<file path="src/rtl/alu_cmd_sequencer.sv">
// ALU issue stage: buffers commands in a FIFO, issues one at a time to a
// combinational ALU through registered operands, and holds each result until consumed.
module alu_cmd_sequencer #(
  parameter int DATA_WIDTH = 32,
  parameter int DEPTH      = 4
) (
  input  logic                       clk,
  input  logic                       rst_n,
  input  logic                       cmd_valid,
  output logic                       cmd_ready,
  input  logic [DATA_WIDTH-1:0]      cmd_a,
  input  logic [DATA_WIDTH-1:0]      cmd_b,
  input  logic [2:0]                 cmd_op,
  output logic [DATA_WIDTH-1:0]      alu_a,
  output logic [DATA_WIDTH-1:0]      alu_b,
  output logic [2:0]                 alu_op,
  input  logic [DATA_WIDTH-1:0]      alu_result,
  input  logic                       alu_zero,
  output logic                       res_valid,
  input  logic                       res_ready,
  output logic [DATA_WIDTH-1:0]      res_data,
  output logic                       res_zero,
  output logic [$clog2(DEPTH):0]     fifo_level,
  output logic [7:0]                 done_count
);

  localparam int AW      = $clog2(DEPTH);
  localparam int LW      = AW + 1;
  localparam int ENTRY_W = 2 * DATA_WIDTH + 3;

  typedef enum logic [1:0] {IDLE, EXEC, HOLD} state_e;

  state_e state_q, state_d;

  logic [ENTRY_W-1:0]    mem_q [DEPTH];
  logic [AW-1:0]         wr_ptr_q, wr_ptr_d;
  logic [AW-1:0]         rd_ptr_q, rd_ptr_d;
  logic [LW-1:0]         level_q, level_d;
  logic [DATA_WIDTH-1:0] alu_a_q, alu_a_d;
  logic [DATA_WIDTH-1:0] alu_b_q, alu_b_d;
  logic [2:0]            alu_op_q, alu_op_d;
  logic                  res_valid_q, res_valid_d;
  logic [DATA_WIDTH-1:0] res_data_q, res_data_d;
  logic                  res_zero_q, res_zero_d;
  logic [7:0]            done_count_q, done_count_d;

  logic                  fifo_empty, fifo_full;
  logic                  push, pop, capture, consume;
  logic [ENTRY_W-1:0]    head;

  assign fifo_empty = (level_q == '0);
  assign fifo_full  = (level_q == LW'(DEPTH));
  assign cmd_ready  = !fifo_full;
  assign push       = cmd_valid && !fifo_full;
  assign head       = mem_q[rd_ptr_q];

  // FSM: state register
  always_ff @(posedge clk or negedge rst_n) begin
    if (!rst_n) state_q <= IDLE;
    else        state_q <= state_d;
  end

  // FSM: next state
  always_comb begin
    state_d = state_q;
    unique case (state_q)
      IDLE:    if (!fifo_empty) state_d = EXEC;
      EXEC:    state_d = HOLD;
      HOLD:    if (res_ready) state_d = fifo_empty ? IDLE : EXEC;
      default: state_d = IDLE;
    endcase
  end

  // FSM: control outputs; pops only from registered occupancy, never bypassing
  always_comb begin
    pop     = 1'b0;
    capture = 1'b0;
    consume = 1'b0;
    unique case (state_q)
      IDLE: pop = !fifo_empty;
      EXEC: capture = 1'b1;
      HOLD: begin
        consume = res_ready;
        pop     = res_ready && !fifo_empty;
      end
      default: ;
    endcase
  end

  // FIFO storage needs no reset: occupancy alone decides validity
  always_ff @(posedge clk) begin
    if (push) mem_q[wr_ptr_q] <= {cmd_op, cmd_b, cmd_a};
  end

  always_comb begin
    wr_ptr_d = push ? wr_ptr_q + 1'b1 : wr_ptr_q;
    rd_ptr_d = pop  ? rd_ptr_q + 1'b1 : rd_ptr_q;
    level_d  = level_q;
    unique case ({push, pop})
      2'b10:   level_d = level_q + 1'b1;
      2'b01:   level_d = level_q - 1'b1;
      default: level_d = level_q;
    endcase
  end

  always_comb begin
    alu_a_d      = pop ? head[DATA_WIDTH-1:0]            : alu_a_q;
    alu_b_d      = pop ? head[2*DATA_WIDTH-1:DATA_WIDTH] : alu_b_q;
    alu_op_d     = pop ? head[ENTRY_W-1:2*DATA_WIDTH]    : alu_op_q;
    res_data_d   = capture ? alu_result : res_data_q;
    res_zero_d   = capture ? alu_zero   : res_zero_q;
    res_valid_d  = res_valid_q;
    if (capture)      res_valid_d = 1'b1;
    else if (consume) res_valid_d = 1'b0;
    done_count_d = consume ? done_count_q + 8'd1 : done_count_q;
  end

  always_ff @(posedge clk or negedge rst_n) begin
    if (!rst_n) begin
      wr_ptr_q     <= '0;
      rd_ptr_q     <= '0;
      level_q      <= '0;
      alu_a_q      <= '0;
      alu_b_q      <= '0;
      alu_op_q     <= '0;
      res_valid_q  <= 1'b0;
      res_data_q   <= '0;
      res_zero_q   <= 1'b0;
      done_count_q <= '0;
    end else begin
      wr_ptr_q     <= wr_ptr_d;
      rd_ptr_q     <= rd_ptr_d;
      level_q      <= level_d;
      alu_a_q      <= alu_a_d;
      alu_b_q      <= alu_b_d;
      alu_op_q     <= alu_op_d;
      res_valid_q  <= res_valid_d;
      res_data_q   <= res_data_d;
      res_zero_q   <= res_zero_d;
      done_count_q <= done_count_d;
    end
  end

  assign alu_a      = alu_a_q;
  assign alu_b      = alu_b_q;
  assign alu_op     = alu_op_q;
  assign res_valid  = res_valid_q;
  assign res_data   = res_data_q;
  assign res_zero   = res_zero_q;
  assign fifo_level = level_q;
  assign done_count = done_count_q;

endmodule

</file>
<file path="config.mk">
export PLATFORM = ihp-sg13g2
export DESIGN_NAME = alu_cmd_sequencer
export DESIGN_NICKNAME = d
export VERILOG_FILES = /design/src/rtl/alu_cmd_sequencer.sv
export SDC_FILE = /design/constraint.sdc
export NUM_CORES = 1
export LEC_CHECK = 0
export BUFFER_PORTS_ARGS = -buffer_cell sg13g2_buf_4
export CAP_MARGIN = 15
export CORE_MARGIN = 22
export CORE_UTILIZATION = 25
export DETAILED_ROUTE_END_ITERATION = 6
export PLACE_DENSITY_LB_ADDON = 0.15
export SLEW_MARGIN = 0
export SYNTH_ARGS = -nofsm -noshare
export SYNTH_HDL_FRONTEND = slang
export SYNTH_SLANG_ARGS = --single-unit
</file>
<file path="constraint.sdc">
create_clock -name clk -period 1.8 [get_ports clk]
set_input_delay 0 -clock clk [delete_from_list [all_inputs] [get_ports clk]]
set_output_delay 0 -clock clk [all_outputs]
set_load 0.01 [all_outputs]
</file>
<file path="ihp-sg13g2_excerpts/config.mk">
# Some lines of ihp-sg13g2/config.mk
# A value set with ?= is a default, which the design's own settings replace.
export DONT_USE_CELLS += \
sg13g2_lgcp_1 \
sg13g2_sighold \
sg13g2_slgcp_1 \
sg13g2_dfrbp_2
export MIN_ROUTING_LAYER    ?= Metal2
export MAX_ROUTING_LAYER    ?= Metal5
</file>
<file path="ihp-sg13g2_excerpts/tech.lef">
# Some lines of ihp-sg13g2/lef/sg13g2_tech.lef
LAYER Metal2
  TYPE ROUTING ;
  DIRECTION VERTICAL ;
  PITCH 0.48 ;
  WIDTH 0.20 ;
END Metal2
LAYER Metal3
  TYPE ROUTING ;
  DIRECTION HORIZONTAL ;
  PITCH 0.42 ;
  WIDTH 0.20 ;
END Metal3
LAYER Metal4
  TYPE ROUTING ;
  DIRECTION VERTICAL ;
  PITCH 0.48 ;
  WIDTH 0.20 ;
END Metal4
LAYER Metal5
  TYPE ROUTING ;
  DIRECTION HORIZONTAL ;
  PITCH 0.42 ;
  WIDTH 0.20 ;
END Metal5
# Some lines of ihp-sg13g2/lef/sg13g2_stdcell.lef
SITE CoreSite
  CLASS CORE ;
  SIZE 0.48 BY 3.78 ;
END CoreSite
</file>
<file path="ihp-sg13g2_excerpts/setRC.tcl">
# Some lines of ihp-sg13g2/setRC.tcl
# Resistance in kohm and capacitance in pF, per um of wire. Final timing uses extracted values instead.
set_layer_rc -layer Metal2 -resistance 2.53519E-03 -capacitance 1.69121E-04
set_layer_rc -layer Metal3 -resistance 1.54329E-03 -capacitance 1.82832E-04
set_layer_rc -layer Metal4 -resistance 6.31424E-04 -capacitance 1.66454E-04
set_layer_rc -layer Metal5 -resistance 6.84051E-04 -capacitance 8.57431E-05
set_wire_rc -signal -resistance 2.07259E-03 -capacitance 1.73072E-04
set_wire_rc -clock -resistance 2.48603E-03 -capacitance 1.44812E-04
</file>
<file path="ihp-sg13g2_excerpts/cells.lib">
/* An excerpt, not the whole library; the values are those that the flow read. It holds, for a
   selection of cell families, the type with the most total area after synthesis of the first run.
   It also covers part of the worst setup path after layout of the first run. Delay tables are given
   for some arcs of that path. Other cells, attributes and tables are omitted. */
/* ihp-sg13g2/lib/sg13g2_stdcell_typ_1p20V_25C.lib */
library (sg13g2_stdcell_typ_1p20V_25C) {
  delay_model : table_lookup;
  capacitive_load_unit (1,pf);
  leakage_power_unit : "1pW";
  time_unit : "1ns";
  voltage_unit : "1V";
  nom_temperature : 25;
  nom_voltage : 1.2;
  operating_conditions (sg13g2_stdcell_typ_1p20V_25C) {
    process : 1;
    temperature : 25;
    voltage : 1.2;
  }
  lu_table_template (TIMING_DELAY_7x7ds1) {
    variable_1 : input_net_transition;
    variable_2 : total_output_net_capacitance;
  }
  cell (sg13g2_buf_2) {
    area : 9.072;
    pin (X) {
      direction : "output";
      function : "A";
      timing () {
        related_pin : "A";
        timing_sense : positive_unate;
        timing_type : combinational;
        cell_rise (TIMING_DELAY_7x7ds1) {
          index_1 ("0.0186, 0.0966, 0.174, 0.3294, 0.6408, 1.263, 2.5074");
          index_2 ("0.001, 0.0468, 0.078, 0.1296, 0.216, 0.36, 0.6");
          values ( \
            "0.0560683, 0.126202, 0.169967, 0.241918, 0.362315, 0.562233, 0.895548", \
            "0.0935084, 0.164723, 0.20844, 0.280341, 0.400506, 0.601202, 0.934418", \
            "0.117733, 0.190429, 0.234213, 0.306203, 0.42641, 0.626761, 0.960431", \
            "0.152792, 0.229717, 0.272788, 0.344359, 0.46425, 0.664215, 0.997503", \
            "0.200937, 0.287749, 0.330368, 0.401223, 0.520785, 0.719891, 1.05289", \
            "0.26609, 0.368462, 0.411913, 0.48229, 0.601108, 0.800279, 1.13212", \
            "0.354724, 0.48041, 0.528316, 0.600564, 0.719995, 0.917843, 1.24889" \
          );
        }
      }
    }
    pin (A) {
      direction : "input";
      capacitance : 0.00261926;
      rise_capacitance : 0.002663;
      fall_capacitance : 0.00257552;
    }
  }
  cell (sg13g2_buf_8) {
    area : 23.5872;
    cell_leakage_power : 692.69;
    pin (X) {
      direction : "output";
      function : "A";
    }
    pin (A) {
      direction : "input";
      capacitance : 0.00856578;
      rise_capacitance : 0.00870885;
      fall_capacitance : 0.00842272;
    }
  }
  cell (sg13g2_dfrbpq_1) {
    area : 48.9888;
    cell_leakage_power : 510.516;
    pin (Q) {
      direction : "output";
      function : "IQ";
      timing () {
        related_pin : "CLK";
        timing_sense : non_unate;
        timing_type : rising_edge;
        cell_rise (TIMING_DELAY_7x7ds1) {
          index_1 ("0.0186, 0.0966, 0.174, 0.3294, 0.6408, 1.263, 2.5074");
          index_2 ("0.001, 0.0234, 0.039, 0.0648, 0.108, 0.18, 0.3");
          values ( \
            "0.156312, 0.221556, 0.264872, 0.336742, 0.456284, 0.655461, 0.98727", \
            "0.193883, 0.259702, 0.303134, 0.374646, 0.494267, 0.693571, 1.02603", \
            "0.219552, 0.28525, 0.328671, 0.400172, 0.519756, 0.718981, 1.05283", \
            "0.258003, 0.323679, 0.367198, 0.438686, 0.558207, 0.75734, 1.0894", \
            "0.313349, 0.378983, 0.422406, 0.494019, 0.613563, 0.812697, 1.14462", \
            "0.389671, 0.455303, 0.498808, 0.570266, 0.689911, 0.889149, 1.22102", \
            "0.492522, 0.55849, 0.601935, 0.673454, 0.793027, 0.992345, 1.32417" \
          );
        }
      }
    }
    pin (CLK) {
      direction : "input";
      capacitance : 0.00276968;
      rise_capacitance : 0.00296935;
      fall_capacitance : 0.00253673;
    }
    pin (D) {
      direction : "input";
      capacitance : 0.00141962;
      rise_capacitance : 0.00140953;
      fall_capacitance : 0.00142972;
    }
    pin (RESET_B) {
      direction : "input";
      capacitance : 0.00508666;
      rise_capacitance : 0.00509659;
      fall_capacitance : 0.00507838;
    }
    ff (IQ,IQN) {
      clear : "RESET_B'";
      clocked_on : "CLK";
      next_state : "D";
    }
  }
  cell (sg13g2_mux2_1) {
    area : 18.144;
    cell_leakage_power : 246.339;
    pin (X) {
      direction : "output";
      function : "(!S*A0)+(S*A1)";
    }
    pin (A0) {
      direction : "input";
      capacitance : 0.00278055;
      rise_capacitance : 0.00282301;
      fall_capacitance : 0.00273808;
    }
    pin (A1) {
      direction : "input";
      capacitance : 0.00288461;
      rise_capacitance : 0.0029269;
      fall_capacitance : 0.00284232;
    }
    pin (S) {
      direction : "input";
      capacitance : 0.00505031;
      rise_capacitance : 0.00509659;
      fall_capacitance : 0.00500403;
    }
  }
  cell (sg13g2_nor3_1) {
    area : 9.072;
    pin (Y) {
      direction : "output";
      function : "!(A+B+C)";
      timing () {
        related_pin : "C";
        timing_sense : negative_unate;
        timing_type : combinational;
        cell_fall (TIMING_DELAY_7x7ds1) {
          index_1 ("0.0186, 0.0966, 0.174, 0.3294, 0.6408, 1.263, 2.5074");
          index_2 ("0.001, 0.0234, 0.039, 0.0648, 0.108, 0.18, 0.3");
          values ( \
            "0.0238641, 0.073307, 0.106512, 0.161756, 0.253213, 0.406276, 0.661392", \
            "0.0474234, 0.119443, 0.155677, 0.211543, 0.303687, 0.456569, 0.71159", \
            "0.0598103, 0.153787, 0.196343, 0.257812, 0.352501, 0.50582, 0.760773", \
            "0.0751983, 0.2049, 0.259877, 0.334762, 0.441658, 0.601925, 0.857949", \
            "0.0941247, 0.279164, 0.354322, 0.453758, 0.587643, 0.774778, 1.05012", \
            "0.113784, 0.379457, 0.488376, 0.625412, 0.808695, 1.04882, 1.38001", \
            "0.127289, 0.50184, 0.662337, 0.86494, 1.12072, 1.45502, 1.88945" \
          );
        }
      }
    }
    pin (A) {
      direction : "input";
      capacitance : 0.00301098;
      rise_capacitance : 0.00297013;
      fall_capacitance : 0.00305182;
    }
    pin (B) {
      direction : "input";
      capacitance : 0.00302226;
      rise_capacitance : 0.00301265;
      fall_capacitance : 0.00303188;
    }
    pin (C) {
      direction : "input";
      capacitance : 0.00289876;
      rise_capacitance : 0.00297618;
      fall_capacitance : 0.00282134;
    }
  }
}
</file>
== Word level (Yosys, flattened, before mapping) ==
Memories as Yosys holds them, arrays and structs flattened. A register that Yosys moved wholly into a read port is not among the register bits.
Index checks and enable logic that the tools add are counted.
Widths: inputs -> output; s select.

* Latch bits: 0
* Logic and storage cells: 43
* Memories kept: 1
* Bits in writable memories: 268
* Memory bits (read-only): 0
* Output and inout bits: 113
* Flip-flop bits (word level): 51
* Input bits: 104

{| class="wikitable"
|+ Memory list
! name !! words !! bits a word !! rd ports !! clocked after memory_dff !! wr ports !! line !! text
|-
| mem_q || 4 || 67 || 1 || 1 || 1 || 35 || <nowiki>logic [ENTRY_W-1:0] mem_q [DEPTH];</nowiki>
|}

* Reductions and logical operators: 10
* $lt $le $gt $ge: 0
* Shift-type cells: 0
* Bitwise operators: 0
* Add/sub/neg operators: 5
* Equality and inequality tests: 7
* Mux-type cells: 12
* Multipliers: 0
* Divide/modulo/power cells: 0

{| class="wikitable"
|+ Operators by type and width
! kind !! number
|-
| $add 8x1->8 const B || 1
|-
| $mux 1 || 7
|-
| $pmux 2 s3 || 1
|-
| $pmux 3 s2 || 1
|-
| $add 2x1->2 const B || 2
|-
| $eq 2x1->1 const B || 2
|-
| $eq 2x2->1 const B || 2
|-
| $mux 2 || 2
|-
| $ne 2x2->1 const B || 2
|-
| $reduce_bool 2->1 || 2
|-
| $add 3x1->3 const B || 1
|-
| $eq 3x3->1 const B || 1
|-
| $logic_not 1->1 || 3
|-
| $logic_not 3->1 || 1
|-
| $sub 3x1->3 const B || 1
|-
| $logic_and 1x1->1 || 2
|-
| $logic_not 2->1 || 1
|-
| $pmux 1 s2 || 1
|-
| $reduce_and 2->1 || 1
|}

== Depth between registers and ports, before layout ==
Gate-level depths: netlist of the first run.

* Depth after elaboration: 6
* Depth in mapped cells: 8
* Gate-level depth less buffers: 4

== Worst setup path after synthesis of the first run ==
No wires, ideal clock.

* Path type: reg-to-reg
* Start: register level_q[1] (netlist: fifo_level[1])
* End: memory mem_q[0][36] (netlist bit)
* Cell stages (with the launch flop): 9
* Path buffers: 4
* Data arrival time: 1.007 ns
* Period minus slack after synthesis: 1.125 ns
* Setup time: 0.118 ns
* Path slack: 0.675 ns
* Data required time: 1.682 ns
* Path through: dfrbpq_1 -> buf_8 -> nor2_2 -> a21o_2 -> or3_1 -> buf_8 -> buf_16 -> buf_16 -> mux2_1

* Cells in the longest elaborated chain, start to end: 5

{| class="wikitable"
|+ RTL lines
! item !! line !! text
|-
| from (decl) || 38 || <nowiki>logic [LW-1:0] level_q, level_d;</nowiki>
|-
| from (signal assigned) || 133 || <nowiki>level_q <= level_d;</nowiki>
|-
| $eq 3x3->1 || 52 || <nowiki>assign fifo_full = (level_q == LW'(DEPTH));</nowiki>
|-
| $logic_not 1->1 || 54 || <nowiki>assign push = cmd_valid && !fifo_full;</nowiki>
|-
| $logic_and 1x1->1 || 54 ||
|-
| $mux 1 || 92 || <nowiki>if (push) mem_q[wr_ptr_q] <= {cmd_op, cmd_b, cmd_a};</nowiki>
|-
| $mux 1 (not written as such) || 92 ||
|-
| to (decl) || 35 ||
|}

No other way between the ends.

== Worst setup path in the final report of the first run ==
* Start: register level_q[2] (netlist: fifo_level[2])
* End: register alu_a_q[1] (netlist: alu_a[1]), read port of mem_q

* Cells in the longest elaborated chain, start to end: 4

{| class="wikitable"
|+ RTL lines
! item !! line !! text
|-
| $logic_not 3->1 * || 51 || <nowiki>assign fifo_empty = (level_q == '0);</nowiki>
|-
| $logic_not 1->1 * || 80, 84 ||
|-
| $logic_and 1x1->1 || 84 || <nowiki>pop = res_ready && !fifo_empty;</nowiki>
|-
| $pmux 1 s2 * || 79 || <nowiki>unique case (state_q)</nowiki>
|-
| to (decl) || 39 || <nowiki>logic [DATA_WIDTH-1:0] alu_a_q, alu_a_d;</nowiki>
|}

Every way passes the cells marked *; elsewhere a longest branch is shown, timed or not.
A chain may end at the register's enable or synchronous reset.

== Use of the excerpt's cells after synthesis of the first run ==
{| class="wikitable"
|+ Instances and area
! cell !! number !! total area (um2)
|-
| dfrbpq_1 || 386 || 18909.7
|-
| mux2_1 || 370 || 6713.3
|-
| buf_8 || 21 || 495.3
|-
| buf_2 || 25 || 226.8
|-
| nor3_1 || 5 || 45.4
|-
| other types (27) || 143 || 3525.3
|-
| all cells || 950 || 29915.8
|}

== Cell delays on the worst setup path of the routed design of the first run ==
Extracted parasitics: loads include the wires, and delays are computed at the effective capacitance, not at the whole load.

* Path type: reg-to-reg
* Clock arrival at the launching flip-flop: 0.2893 ns

{| class="wikitable"
|+ Arcs
! cell !! timing arc !! transitions !! wire delay to the input (ns) !! slew at the input (ns) !! fanout !! load capacitance (pF) !! arc delay (ns) !! arrival at the output (ns)
|-
| dfrbpq_1 || CLK->Q || rise->rise || 0.0000 || 0.0248 || 4 || 0.0177 || 0.2079 || 0.4972
|-
| buf_1 || A->X || rise->rise || 0.0001 || 0.0797 || 6 || 0.0279 || 0.1541 || 0.6514
|-
| nor3_1 || C->Y || rise->fall || 0.0006 || 0.1198 || 1 || 0.0036 || 0.0601 || 0.7122
|-
| nor3_1 || C->Y || fall->rise || 0.0000 || 0.0467 || 1 || 0.0092 || 0.1380 || 0.8503
|-
| buf_8 || A->X || rise->rise || 0.0000 || 0.1559 || 4 || 0.0235 || 0.1216 || 0.9719
|-
| buf_1 || A->X || rise->rise || 0.0001 || 0.0312 || 3 || 0.0387 || 0.1626 || 1.1347
|-
| buf_2 || A->X || rise->rise || 0.0018 || 0.1629 || 8 || 0.0680 || 0.2151 || 1.3515
|-
| mux2_1 || S->X || rise->fall || 0.0032 || 0.1451 || 1 || 0.0029 || 0.1909 || 1.5457
|}

* Data arrival time: 1.5457 ns
* Data required time: 1.9679 ns
* Path slack: 0.4222 ns

==> impl_metrics.yaml, run 1 <==
floorplan:
  die_y_um: 389.9
  taps: 0
  die_width_um: 389.9
  initial_core_util_pct: 25.16
  row_count: 91
  ios: 217
  core-area_mm2: 0.1189
  dieArea_mm2: 0.1520
sta:
  setup_violations: 0
  relSlewSlack_pct: 84.25
  fmax_mhz: 725.8
  finalSetupTns_ns: 0
  fanout_violations: 0
  fin_crit_ns: 1.378
  tightest_slew_ns: 0.3949
  fin_hold_ws_ns: 0.2799
  grt_setup_unrepaired: "no"
  drv_slew: 0
  period_share_pct: 76.55
  hold_viol_final: 0
  finClkSkew_ns: 0.005072
worst_setup_path:
  crit_path_start_kind: "flop"
  setup.worst_path.class: "flop to flop"
  cp.depth: 7
  crit_required_ns: 1.97
  crit_chain: "buf_1, nor3_1, nor3_1, buf_8, buf_1, buf_2, mux2_1"
  worst-path-max-fanout: 8
  cp_num_buf_inv: 4
  cp-end-kind: "flop"
  slowest_stage: "buf_2"
  rr_worst_depth: 7
  cp_data_arrival_time_ns: 1.55
  critPathTopFamily: "buffers and inverters"
  slowest_delay_ns: 0.22
placed_design:
  gp_congestion: 0.5389
  dp_hpwl_um: 44660
  portBuffers: 216
synth:
  postSynthAreaPerCell_um2: 31.49
  ys_seq_area_share_pct: 63.21
  synth_top_area_share_pct: 63.21
  ys_ff_latch: 386
  ys_top_cells_by_area: "dfrbpq_1 (63%), mux2_1 (22%), mux4_1 (8.5%)"
  synthFlopType: "dfrbpq_1"
  yosysWarnings: 1
  yosysTopAreaCell: "dfrbpq_1"
  synth_cell_types: 32
  synth_most_common_cell: "dfrbpq_1"
  syn_inst: 950
  synth_common_cells: "dfrbpq_1 (386), mux2_1 (370), mux4_1 (67)"
  syn_area_mm2: 0.02992
clock_tree:
  cts.sinks: 386
  path_clk_slew_ns: 0.02
  cts_resized: 0
  worstSkewPairLatency_ns: 0.29
  clk_path_buf_depth: 3
  cts_tree: "done"
  htreeDepth: 3
  cts_buffers: 58
  cts_setup_buffers: 0
  clockRootBuffer: "buf_16"
  postCtsHoldBufs: 103
grt:
  grt_first_pass_wirelength_um: 89070
  antenna_found_initial: 0
  gr-usage-all-layers_pct: 5.193
  grt_pass1_vias: 10810
  grt_max_degree: 9
  grt_overflow: 0
layout:
  areaGrowthSynthToFinish_pct: 32.53
  nFillCells: 7289
  nets: 1750
  antennaDiodeCount: 0
  layout-drive-gt1-share_pct: 19.98
job:
  maxCapViolCount: 0
hold_path:
  hold_path.class: "flop to flop"
  hold_depth: 1
power_and_ir_drop:
  max-vdd-ir-drop_mv: 17.91
  cellPowerDensity_mw_per_mm2: 955.6
  p_leak_uw: 5.300
drt:
  vias: 9163
  drc_errors: 0
  firstDrtPassIters: 4
  viasPerCell: 5.547
  wl_um: 59680
  dr.first_iter.drc_count: 206
  wl_per_cell_um: 36.13
  ant_nets: 0
status:
  status: "finished clean"
cells by family after synthesis:
| group | after synthesis | synth area share, % |
|---|---|---|
| AND/OR/NAND/NOR | 32 | 1.007 |
| flip-flops | 386 | 63.21 |
| AO/OA/AOI/OAI | 10 | 0.3638 |
| XOR/XNOR | 13 | 0.6308 |
| multiplexers | 437 | 30.97 |
| buffers and inverters | 71 | 3.791 |
| other | 1 | 0.02426 |
flip-flops by register name (all words and copies together) (netlist names):
name,flops
alu_a,32
alu_b,32
alu_op,3
done_count,8
fifo_level,3
mem_q,268
rd_ptr_q,2
res_data,32
res_valid,1
res_zero,1
state_q,2
wr_ptr_q,2
layout by cell type, fill, tap and decap left out, drive strengths merged:
master,n
buf,397
dfrbpq,386
mux2,370
tiehi,268
dlygate4sd3,103
mux4,67
nand2,9
xnor2,9
inv,6
nor3,5
xor2,4
a21oi,4
nor2b,3
and2,3
o21ai,3
or2,2
nand4,2
nor2,2
nand2b,1
nor4,1
nand3,1
nand3b,1
a21o,1
a22oi,1
or3,1
and3,1
a221oi,1
metrics by stage:
step	setup WS, ns	total power [µW]	area [µm²]	instances	util (%)
after global placement	0.3850	30140	34970	1483	29.42
after detailed placement	0.3944	30140	34970	1483	29.42
final	0.4222	37880	39650	1652	33.35
after floorplan	0.6754	26390	31850	1217	-
after global routing	0.2685	39840	39650	1652	33.35
after CTS	0.3754	38520	39650	1652	33.35
routing by layer:
layer | global-route usage (%) | share of wire, % | wire, µm | up-vias
Metal1 | - | - | - | 5016
Metal2 | 11.41 | 50 | 29880 | 4139
Metal3 | 9.503 | 50 | 29760 | 8
Metal4 | 0 | 0.067 | 40 | 0
Metal5 | 0 | 0 | 0 | -
layout make-up:
class | count | area, µm² | share of cell area, %
clock buffers | 66 | 2994 | 7.551
inverters | 6 | 32.66 | 0.08238
multi-input cells | 492 | 9865 | 24.88
flip-flops and latches | 386 | 18910 | 47.70
tie cells | 268 | 1945 | 4.906
repair buffers | 434 | 5900 | 14.88
final timing paths:
kind	end	startpoint	slack, ns
setup / recovery	alu_a[1]	fifo_level[2]	0.42
min in group asynchronous	alu_a[17]	rst_n	0.37
max in group asynchronous	res_data[24]	rst_n	0.88
hold / removal	done_count[7]	done_count[7]	0.28
hold reg to reg	done_count[7]	done_count[7]	0.28
setup reg to reg	alu_a[1]	fifo_level[2]	0.42
where the power goes:
group / internal [µW] / switching, µW
combinational: 6930 / 3660
sequential: 17700 / 1550
clock: 5320 / 2710
total: 30000 / 7920
(Power assumes the default switching activity.)
==> inputs of run 2 (changes only) <==
--- a/config.mk
+++ b/config.mk
@@ -5,6 +5,7 @@
 export SDC_FILE = /design/constraint.sdc
 export NUM_CORES = 1
 export LEC_CHECK = 0
+export ABC_AREA = 1
 export BUFFER_PORTS_ARGS = -buffer_cell sg13g2_buf_4
 export CAP_MARGIN = 15
 export CORE_MARGIN = 22
==> constraint.sdc (replaced) <==
create_clock -name clk -period 1.37 [get_ports clk]
set_input_delay 0 -clock clk [delete_from_list [all_inputs] [get_ports clk]]
set_output_delay 0 -clock clk [all_outputs]
set_load 0.01 [all_outputs]
==> run 2 against run 1 <==
Against the previous run: clock skew increased by 0.0023 ns; global-route usage increased by 0.42 points; routed wire length increased by 15%; combinational power increased by 25%; via count increased by 46%; synthesized area increased by 3.8%; sequential share of layout area decreased by 2.3 points; final cell count increased by 53%; first-iteration DRC count increased by 88%; sequential cell count unchanged; sequential power increased by 27%; critical endpoint is now mem_q[1][21].
==> impl_metrics.yaml, run 2 <==
clock_tree:
  cts_buffers: 58
  path_clk_slew_ns: 0.02
  htreeDepth: 3
  clockRootBuffer: "buf_16"
  cts.sinks: 386
  clk_path_buf_depth: 3
  worstSkewPairLatency_ns: 0.30
  cts_tree: "done"
grt:
  grt.busiest_layer: "Metal2"
  grt_max_degree: 9
  grt_overflow: 0
  grtUsagemetal3_pct: 9.726
  grt_pass1_vias: 14500
  grtUsagemetal2_pct: 13.04
  grt_use_metal4_pct: 0
  gr-usage-all-layers_pct: 5.617
  grt_first_pass_wirelength_um: 103400
  antenna_found_initial: 0
sta:
  grt_setup_unrepaired: "no"
  relSlewSlack_pct: 89.00
  setup_violations: 0
  fmax_mhz: 823.4
  hold_viol_final: 0
  finalWorstSetupSlack_ns: 0.1555
  tightest_slew_ns: 0.2759
  fanout_violations: 0
  finClkSkew_ns: 0.007379
  finalSetupTns_ns: 0
  fin_crit_ns: 1.214
  period_share_pct: 88.65
  drv_slew: 0
floorplan:
  core-area_mm2: 0.1239
  initial_core_util_pct: 25.08
  die_width_um: 396.5
  die_y_um: 396.5
  dieArea_mm2: 0.1572
  taps: 0
  row_count: 93
  ios: 217
layout:
  fin_util_pct: 33.61
  largest_reg_flops: 268
  largest-register: "mem_q"
  antennaDiodeCount: 0
  nets: 2626
  final_common_cell: "nand2_1"
  nFillCells: 8006
  final_cell_mix: "nand2_1 (414), o21ai_1 (406), dfrbpq_1 (384), tiehi (268), buf_4 (242)"
  layout-drive-gt1-share_pct: 15.19
  areaGrowthSynthToFinish_pct: 34.00
synth:
  synthFlopType: "dfrbpq_1"
  ys_top_cells_by_area: "dfrbpq_1 (61%), o21ai_1 (12%), nand2_1 (9.7%)"
  yosysWarnings: 1
  synth_most_common_cell: "nand2_1"
  synth_cell_types: 23
  ys_seq_area_share_pct: 60.88
  synth_top_area_share_pct: 60.88
  yosysTopAreaCell: "dfrbpq_1"
  ys_ff_latch: 386
  postSynthAreaPerCell_um2: 17.71
  synth_common_cells: "nand2_1 (414), o21ai_1 (406), dfrbpq_1 (386)"
  syn_area_mm2: 0.03106
  syn_inst: 1754
worst_setup_path:
  crit_required_ns: 1.53
  cp_data_arrival_time_ns: 1.37
  setup.worst_path.class: "flop to flop"
  worst-path-max-fanout: 8
  cp-end-kind: "flop"
  crit_path_start_kind: "flop"
  rr_worst_depth: 9
drt:
  drc_errors: 0
  vias: 13390
  dr.first_iter.drc_count: 388
  metal2_length_um: 36110
  wl_um: 68390
  wl_metal3_um: 32000
  wl_per_cell_um: 27.05
  viasPerCell: 5.297
  metal4_length_um: 276
  firstDrtPassIters: 4
  ant_nets: 0
placed_design:
  portBuffers: 216
  place_ws_ns: 0.02634
  dp_hpwl_um: 53300
  gp_congestion: 0.5134
power_and_ir_drop:
  cellPowerDensity_mw_per_mm2: 1156
  p_leak_uw: 5.418
  max-vdd-ir-drop_mv: 33.58
job:
  maxCapViolCount: 0
status:
  status: "finished clean"
hold_path:
  hold_path.class: "input pin to asynchronous set/reset pin"
==> run 2: cell types whose count changed after synthesis, sizes merged, moves of 60 or more <==
cell	previous run	this run
mux4	67	0
o21ai	3	406
mux2	370	33
a21oi	4	137
buf	65	125
nand2	9	418
a21o	1	67
inv	6	149
==> run 2: kinds of logic (layout without fill, tap and decap cells) <==
logic type	Yosys count	count (layout)	share of synthesized area, %
mux	33	33	1.928
simple gates	439	439	10.42
xor+xnor	11	11	0.5140
flops	386	386	60.88
compound gates	610	610	18.60
other cells	1	268	0.02337
buf+inv	274	781	7.641
==> run 2: timing repair <==
item | CTS | global route
endpoints found under the setup margin | 0 | 43
resized for setup | 0 | 9
hold buffers | 103 | 0
hold endpoints to repair | 312 | 0
setup buffers | 0 | 0
==> run 2: worst max-delay path: stages (launching register included) <==
cell      delay [ns]
dfrbpq_2        0.22
nor2_2          0.06
nand2_2         0.05
nand2_2         0.10
nor2_2          0.11
nand2_2         0.08
buf_4           0.11
buf_8           0.09
buf_1           0.14
o21ai_1         0.11
==> run 2: final cells by class <==
type | instances | area, µm² | share of cell area, %
Sequential cell | 386 | 18910 | 45.44
Timing Repair Buffer | 566 | 7178 | 17.25
Inverter | 149 | 818.3 | 1.966
Multi-Input combinational cell | 1093 | 9774 | 23.48
Tie cell | 268 | 1945 | 4.673
Clock buffer | 66 | 2994 | 7.193
==> run 2: power breakdown <==
group | total, µW | internal, µW | switching (µW)
Clock | 10600 | 6990 | 3560
Combinational | 13200 | 6000 | 7200
Sequential | 24400 | 22600 | 1760
Total | 48100 | 35600 | 12500
==> run 2: per-layer routing <==
layer   vias to the layer above  share of wire (%)
Metal1                     7381                  -
Metal2                     5971                 53
Metal3                       39                 47
Metal4                        0               0.40
Metal5                        -                  0
==> run 2: metrics by stage <==
stage | cell area, µm² | power, µW | hold WS, ns | std cells
after floorplan | 33000 | 31970 | 0.09701 | 2021
after global placement | 36930 | 37680 | 0.1968 | 2359
after detailed placement | 36930 | 37800 | 0.1970 | 2359
after CTS | 41600 | 48720 | 0.1959 | 2528
after global routing | 41620 | 51000 | 0.1824 | 2528
final | 41620 | 48110 | 0.2728 | 2528
==> run 2: worst paths after layout <==
check                                    end  slack (ns)      startpoint
max in group asynchronous           alu_a[9]        0.49           rst_n
worst max register to register  mem_q[1][21]        0.16   fifo_level[0]
worst max-delay path            mem_q[1][21]        0.16   fifo_level[0]
worst min-delay path                res_zero        0.27           rst_n
worst min register to register    state_q[1]        0.28      state_q[0]
min in group clk                res_data[18]        0.28  alu_result[18]
